**src/rtl/uart_cmd_master.sv**
```systemverilog
// uart_cmd_master: register read/write command master over a byte-wide UART link
module uart_cmd_master #(
  parameter int ADDR_WIDTH = 8,
  parameter int DATA_BYTES = 2,
  parameter int TIMEOUT_CYC = 100000
) (
  input  logic                    clk,
  input  logic                    reset,
  input  logic                    req_valid,
  output logic                    req_ready,
  input  logic                    req_rw,
  input  logic [ADDR_WIDTH-1:0]   req_addr,
  input  logic [DATA_BYTES*8-1:0] req_wdata,
  output logic                    rsp_valid,
  output logic [DATA_BYTES*8-1:0] rsp_rdata,
  output logic [1:0]              rsp_status,
  output logic [7:0]              tx_data,
  output logic                    tx_en,
  input  logic                    tx_busy,
  input  logic [7:0]              rx_data,
  input  logic                    rx_data_valid,
  input  logic                    rx_error,
  output logic                    busy
);
  localparam int DW = DATA_BYTES * 8;
  localparam int CW = $clog2(TIMEOUT_CYC + 1);
  typedef enum logic [2:0] {IDLE, SEND, GAP, WAIT_RSP, DONE} state_t;
  state_t state, state_n;
  logic rw_q;
  logic [7:0] addr_q;
  logic [DW-1:0] wdata_q, shadow, sh_next;
  logic [2:0] idx, rx_cnt, n_bytes;
  logic [CW-1:0] cnt;
  logic [7:0] frame_byte;
  logic frame_end, last_byte, timeout;
  assign n_bytes = rw_q ? 3'd2 : 3'(DATA_BYTES + 2);
  assign frame_end = idx == n_bytes;
  assign sh_next = (shadow << 8) | DW'(rx_data);
  assign last_byte = rx_data_valid && rx_cnt == 3'(DATA_BYTES - 1);
  assign timeout = !rx_data_valid && cnt == CW'(TIMEOUT_CYC - 2);
  assign frame_byte = idx == 3'd0 ? (rw_q ? 8'h52 : 8'h57) : idx == 3'd1 ? addr_q : wdata_q[DW-1 -: 8];
  assign req_ready = state == IDLE;
  assign busy = state != IDLE;
  assign rsp_valid = state == DONE;
  always_ff @(posedge clk) state <= reset ? IDLE : state_n;
  always_comb begin
    state_n = state;
    case (state)
      IDLE:     state_n = req_valid ? SEND : IDLE;
      SEND:     state_n = tx_busy ? SEND : GAP;
      GAP:      state_n = !frame_end ? SEND : rw_q ? WAIT_RSP : DONE;
      WAIT_RSP: state_n = (rx_error || last_byte || timeout) ? DONE : WAIT_RSP;
      default:  state_n = IDLE;
    endcase
  end
  always_ff @(posedge clk) begin
    if (reset) begin
      rw_q <= 1'b0;
      addr_q <= '0;
      wdata_q <= '0;
      shadow <= '0;
      idx <= '0;
      rx_cnt <= '0;
      cnt <= '0;
      tx_en <= 1'b0;
      tx_data <= '0;
      rsp_rdata <= '0;
      rsp_status <= 2'b00;
    end else begin
      tx_en <= 1'b0;
      if (state == IDLE && req_valid) begin
        rw_q <= req_rw;
        addr_q <= 8'(req_addr);
        wdata_q <= req_wdata;
        idx <= '0;
      end
      if (state == SEND && !tx_busy) begin
        tx_en <= 1'b1;
        tx_data <= frame_byte;
        idx <= idx + 3'd1;
        if (idx >= 3'd2) wdata_q <= wdata_q << 8;
      end
      if (state == GAP) begin
        cnt <= '0;
        rx_cnt <= '0;
        if (frame_end && !rw_q) rsp_status <= 2'b00;
      end
      if (state == WAIT_RSP) begin
        if (rx_error) begin
          rsp_rdata <= '0;
          rsp_status <= 2'b10;
        end else if (rx_data_valid) begin
          cnt <= '0;
          rx_cnt <= rx_cnt + 3'd1;
          shadow <= sh_next;
          if (last_byte) begin
            rsp_rdata <= sh_next;
            rsp_status <= 2'b00;
          end
        end else begin
          cnt <= cnt + 1'b1;
          if (timeout) begin
            rsp_rdata <= '0;
            rsp_status <= 2'b01;
          end
        end
      end
    end
  end
endmodule

```
**config.mk**
```make
export PLATFORM = asap7
export DESIGN_NAME = uart_cmd_master
export DESIGN_NICKNAME = d
export VERILOG_FILES = /design/src/rtl/uart_cmd_master.sv
export SDC_FILE = /design/constraint.sdc
export NUM_CORES = 1
export LEC_CHECK = 0
export ABC_AREA = 1
export BUFFER_PORTS_ARGS = -buffer_cell BUFx2_ASAP7_75t_R
export CAP_MARGIN = 0
export CORE_MARGIN = 1.2
export CORE_UTILIZATION = 63
export CORNER = BC
export DETAILED_ROUTE_END_ITERATION = 6
export PLACE_DENSITY = 0.88
export SLEW_MARGIN = 20
export SYNTH_ARGS = -nofsm -noshare
export SYNTH_HDL_FRONTEND = slang
export SYNTH_SLANG_ARGS = --single-unit
```
**constraint.sdc**
```tcl
# times in ps, capacitances in fF
create_clock -name clk -period 293 [get_ports clk]
set_input_delay 58.6 -clock clk [delete_from_list [all_inputs] [get_ports clk]]
set_output_delay 58.6 -clock clk [all_outputs]
set_load 0.5 [all_outputs]
```
==> results of run 1 <==
[registers in the layout (all words and copies together) (netlist names)]
register    flops
idx             3
rsp_status      2
cnt            17
tx_data         8
rsp_rdata      16
rw_q            1
addr_q          8
tx_en           1
wdata_q        16
rx_cnt          3
state           3
shadow          8
[final cells by class]
type | count | area [um^2] | area share [%]
Inverter | 78 | 3.62 | 4.84
Multi-Input combinational cell | 357 | 36.8 | 49.2
Timing Repair Buffer | 75 | 5.63 | 7.54
Tap cell | 74 | 2.16 | 2.89
Clock buffer | 14 | 1.43 | 1.91
Sequential cell | 86 | 25.1 | 33.6
[cell families after synthesis]
family	count (synthesis)	synth area share, %
AOI/OAI and AO/OA	151	24.9
and+or+nand+nor	206	29.6
buffers and inverters	101	8.32
DFF	86	37.2
[synthesized netlist by cell type, types with 4 or more instances]
master / instances / area share (%)
AND2x2: 15 / 1.9
AND3x1: 34 / 4.4
AO21x1: 32 / 4.1
AOI21x1: 43 / 7.4
BUFx2: 15 / 1.6
BUFx3: 4 / 0.52
DFFHQNx1: 86 / 37
INVx1: 67 / 4.3
INVx2: 8 / 0.69
NAND2x1: 63 / 8.2
NAND3x1: 11 / 2.6
NOR2x1: 65 / 8.4
NOR2x2: 4 / 0.86
OA211x2: 10 / 1.7
OA21x2: 31 / 4.7
OAI21x1: 24 / 4.1
[critical path: stages (launching register included)]
cell	delay (ps)
DFFHQNx1	64
AND3x1	52
INVx1	11
BUFx2	16
[routing by layer]
layer / GRT usage, % / wire (um) / up-vias
M1: - / - / 1888
M2: 19.9 / 444 / 2455
M3: 19.0 / 589 / 222
M4: 2.54 / 98 / 61
M5: 2.96 / 47 / 0
M6: 0 / 0 / 0
M7: 0 / 0 / -
[worst paths after layout]
| path | startpoint | endpoint | slack [ps] | depth (start not counted) |
|---|---|---|---|---|
| worst max register to register | state[2] | wdata_q[7] | 63 | 7 |
| worst max-delay path | state[0] | busy | 39 | 3 |
| worst min register to register | wdata_q[12] | tx_data[4] | 40 | 1 |
| worst min-delay path | req_wdata[14] | wdata_q[14] | 23 | 3 |
[per-stage QoR]
| step | std cells | total power, uW |
|---|---|---|
| 6_report | 684 | 837 |
| 2_1_floorplan | 544 | 578 |
| 3_3_place_gp | 670 | 600 |
| 3_5_place_dp | 670 | 602 |
| 4_1_cts | 684 | 836 |
| 5_1_grt | 684 | 855 |
[power breakdown]
group,total (uW),internal [uW],leakage (uW),switching (uW)
registers,470,459,0.0141,11.2
logic,114,47.0,0.0304,67.0
clock network,253,107,0.00107,146
total,837,613,0.0455,224
==> impl_results.md, run 1 <==
- Leakage dissipation: 0.0455 uW
- Clock Latency Late Sink: 48 ps
- Setup ws final: 39.2 ps
- Fin nets: 646
- RSZ-0062 raised after global routing: false
- Vias per inst: 6.76
- Commonest non-fill, non-tap cell in the layout: DFFHQNx1
- Minimum hold slack: 22.7 ps
- Register bit total from synthesis: 86
- Syn Inst Count: 544
- Yosys warnings: 1
- Iter 0 DRT Violations: 74
- Outcome: completed
- DRC: 0
- Post-Route WL: 1180 um
- Clock Tree Root: BUFx2
- DR vias: 4626
- Final setup vio count: 0
- Unique masters post-synth: 30
- DIE AREA: 163 um^2
- P&R area growth vs syn: 10.7%
- Vias in the first global route: 4557
- Pwr Density: 11200 mW/mm^2
- Final Hold Viols: 0
- Post-Syn Area: 67.5 um^2
- Initial Utilization: 65.8%
- Worst Path Max Fanout: 11
- Peak VDD IR: 4.14 mV
- Type of the worst setup path: reg -> out
- DRT Pass-1 Iters: 4
- Clock Skew: 4.39 ps
- Inserted Diodes: 0
- Core area: 102 um^2
- Antenna viol nets, final: 0
- Clk pin slew, worst setup/hold paths: 30 ps
- Worst setup EP type: output port
- # rows: 37
- Arr. time, crit path: 195 ps
- Top Ports: 69
- Hold buffers post-CTS: 0
- Post-route clock period utilization: 86.6%
- Worst-Margin Slew: 145 ps
- Final instance area: 74.7 um^2
- Fmax achieved: 3940 MHz
- Post-Route Utilization: 72.9%
- Die W: 12.7 um
- Net Count, Synth: 583
- Aggregate global-route resource usage: 9.11%
- DP Area: 73.2 um^2
- Worst hold path class: in -> reg
- Commonest cells after routing, fill and taps aside: 86 x DFFHQNx1, 80 x BUFx2, 67 x INVx1
- CP startpoint kind: register
- Number of port buffers: 68
- Total grt overflow: 0
- Average footprint of a synthesized cell: 0.124 um^2
- TritonCTS Sinks: 86
- Final setup TNS: 0 ps
- TritonCTS Buffers: 9
- CTS tree: built
- HPWL Detailed: 917 um
- Dpl ws: 62.0 ps
- Largest net degree at the start of global routing: 43
- Max-cap violation count: 0
- Top_reg_cell synth: DFFHQNx1
- Async SR Flop Fraction: 0%
- Die Ht: 12.7 um
- First-pass GRT wire length: 1980 um
- Slew Limit Fails: 0
- Sequential element share of the synthesized area: 37.2%
- Required @ worst endpoint: 234 ps
- Htree depth: 3
- Gpl congestion: 0.556
- Post-layout min period: 254 ps
- Fraction of layout cells with a size suffix above 1: 27.5%
- WL per Instance: 1.73 um
- CTS resizes: 0
- # Post-CTS Setup Buffers: 0
- Worst rel slew slack: 54.7%
- FILL cells: 520
- CTS Buffer Depth: 2
No activity file was read; power rests on OpenSTA's default activity.
==> run 2: changes to the inputs <==
ABC_AREA = default   (was 1)
CORE_UTILIZATION = 62   (was 63)
HOLD_SLACK_MARGIN = 2.0   (was default)
SLEW_MARGIN = 10   (was 20)
==> run 2 against run 1 <==
Compared with the run above: critical path depth is the same; synthesized cell count shrank 13%; synthesized area shrank 8.8%; clock power grew 15%; global-route usage grew 0.29 points; total power grew 4.4%; sequential share of layout area grew 3.3 points; critical endpoint unchanged; highest routed layer unchanged.
==> impl_results.md, run 2 <==
- Outcome: completed
- Max reg flops: 17 (unchanged)
- Die Ht: 12.4 um (-3.0%)
- Top Registers: cnt x17, rsp_rdata x16, wdata_q x16
- Worst rel slew slack: 73.6% (+19 points)
- Fin nets: 562 (-13%)
- CP startpoint kind: register
- Cell Chain, Critical Path: AND3x1 -> INVx1 -> BUFx2
- Setup ws final: 63.3 ps (+24.2 ps)
- # rows: 36 (-2.7%)
- Vias per inst: 7.34 (+8.5%)
- Initial Utilization: 64.1% (-1.7 points)
- Critical-path top delay cell: DFFHQNx1
- DRT Pass-1 Iters: 4 (unchanged)
- Clock Skew: 4.65 ps (+0.262 ps)
- Post-route clock period utilization: 78.4% (-8.3 points)
- Final Hold Viols: 0 (unchanged)
- Gpl congestion: 0.559 (+0.56%)
- Pwr Density: 12800 mW/mm^2 (+15%)
- Aggregate global-route resource usage: 9.41% (+0.29 points)
- DIE AREA: 153 um^2 (-5.9%)
- Core area: 96.1 um^2 (-6.3%)
- Arr. time, crit path: 171 ps (-24 ps)
- Commonest non-fill, non-tap cell in the layout: DFFHQNx1
- WL per Instance: 1.92 um (+11%)
- Slew Limit Fails: 0 (unchanged)
- First-pass GRT wire length: 1910 um (-3.8%)
- Inserted Diodes: 0 (unchanged)
- Synth area leaders: DFFHQNx1 41%, OA211x2 8.1%, NAND2x1 6.5%
- Largest Register: cnt
- Yosys warnings: 1 (unchanged)
- RSZ-0062 raised after global routing: false
- Top Ports: 69 (unchanged)
- Syn Inst Count: 472 (-13%)
- Largest net degree at the start of global routing: 46 (+7.0%)
- Type of the worst setup path: reg -> out
- TritonCTS Sinks: 86 (unchanged)
- CP Buf/Inv Count: 2 (unchanged)
- TritonCTS Buffers: 9 (unchanged)
- Final setup TNS: 0 ps (unchanged)
- Overall Power: 874 uW (+4.4%)
- Clk pin slew, worst setup/hold paths: 32 ps (+2 ps)
- Net Count, Synth: 511 (-12%)
- Final setup vio count: 0 (unchanged)
- Worst setup EP type: output port
- Crit path max-delay family: flip-flops
- Peak VDD IR: 3.73 mV (-9.9%)
- P&R area growth vs syn: 10.6% (about the same)
- Antenna viol nets, final: 0 (unchanged)
- Clock Tree Root: BUFx2
- Post-Syn Area: 61.5 um^2 (-8.8%)
- Top_reg_cell synth: DFFHQNx1
- Sequential element share of the synthesized area: 40.7% (+3.6 points)
- # Post-CTS Setup Buffers: 0 (unchanged)
- Hold buffers post-CTS: 0 (unchanged)
- Iter 0 DRT Violations: 148 (+100%)
- Clock Latency Late Sink: 49 ps (about the same)
- Required @ worst endpoint: 234 ps (about the same)
- Fmax achieved: 4350 MHz (+11%)
- Most frequent cell after synthesis: DFFHQNx1
- Dpl ws: 62.6 ps (+0.659 ps)
- Synth top cells by count: 86 x DFFHQNx1, 53 x INVx1, 46 x NAND2x1, 43 x OA211x2, 31 x AO21x1
- Total grt overflow: 0 (unchanged)
- Die W: 12.4 um (-3.0%)
- Average footprint of a synthesized cell: 0.130 um^2 (+5.1%)
- Post-Route WL: 1150 um (-2.6%)
- Worst-Margin Slew: 84.6 ps (-60.4 ps)
- DRC: 0 (unchanged)
- Worst path max stage delay: 62 ps (about the same)
- Fraction of layout cells with a size suffix above 1: 34.7% (+7.1 points)
- Commonest cells after routing, fill and taps aside: 86 x DFFHQNx1, 77 x BUFx2, 53 x INVx1
- CTS Buffer Depth: 2 (unchanged)
- Worst Path Max Fanout: 10 (-1)
- Vias in the first global route: 4170 (-8.5%)
- CTS tree: built
- Unique masters post-synth: 32 (+6.7%)
- Htree depth: 3 (unchanged)
- HPWL Detailed: 831 um (-9.3%)
- Area leader, netlist: DFFHQNx1
- CTS resizes: 0 (unchanged)
- DR vias: 4404 (-4.8%)
- Async SR Flop Fraction: 0% (unchanged)
- Leakage dissipation: 0.0414 uW (-9.0%)
- Synth top area share: 40.7% (+3.6 points)
- Max-cap violation count: 0 (unchanged)
- Register bit total from synthesis: 86 (unchanged)
- Worst hold path class: in -> reg
- Post-layout min period: 230 ps (-24.2 ps)
- Number of port buffers: 68 (unchanged)
## run 2: cell types whose count changed in the layout (fill, tap and decap cells not counted), moves of 17 or more
cell     change
AOI21x1     -30
OA211x2     +33
OA21x2      -21
OR3x1       +25
NAND2x1     -17
NOR2x1      -60
AND3x1      -24
## run 2: path summary, 6_finish.rpt
path	startpoint	to	slack (ps)	cells past startpoint
worst min register to register	tx_data[0]	tx_data[0]	42	1
worst max-delay path	state[0]	busy	63	3
worst min-delay path	req_wdata[3]	wdata_q[3]	26	2
worst max register to register	cnt[5]	rsp_rdata[5]	65	5
## run 2: stage by stage
step                hold slack (ps)  instances  area, um^2  utilization (%)
global route                   23.1        600        68.1             70.9
CTS                            25.0        600        68.1             70.9
global placement               40.0        584        66.3             69.0
finish                         26.0        600        68.1             70.9
detailed placement             40.3        584        66.3             69.0
floorplan                      39.0        472        61.5                -
## run 2: cell type report
class | instances | area (um^2)
flip-flops and latches | 86 | 25.1
well taps | 72 | 2.10
clock buffers | 13 | 1.56
clock inverters | 3 | 0.248
fillers | 473 | 28.0
multi-input cells | 298 | 31.2
inverters | 55 | 2.43
repair buffers | 73 | 5.45
## run 2: metal layers
layer	up-vias	track usage, %	wire, um	part of all wire, %
M7	-	0	0	0
M6	0	0	0	0
M5	0	3.89	57	5.0
M4	51	2.94	112	9.7
M3	272	18.3	549	48
M2	2324	21.1	429	37
M1	1757	-	-	-
## run 2: cell families (layout without fill, tap and decap cells)
| logic type | count (synthesis) | count (layout) | synth area share [%] |
|---|---|---|---|
| xor gates and xnor gates | 1 | 1 | 0.284 |
| and+or+nand+nor | 152 | 152 | 22.7 |
| buffers and inverters | 88 | 144 | 8.55 |
| AOI/OAI and AO/OA | 145 | 145 | 27.7 |
| DFF | 86 | 86 | 40.7 |
## run 2: worst reg2reg max path, stage by stage, from the launching register on
cell and delay (ps):
DFFHQNx1 61, AND4x1 28, AND5x1 31, AO21x1 34
NAND2x2 35, AO32x1 38
## run 2: power breakdown
group | switching, uW | total [uW] | internal (uW)
Combinational | 51.4 | 103 | 51.6
Sequential | 15.8 | 479 | 463
Clock | 159 | 292 | 133
Total | 226 | 874 | 648
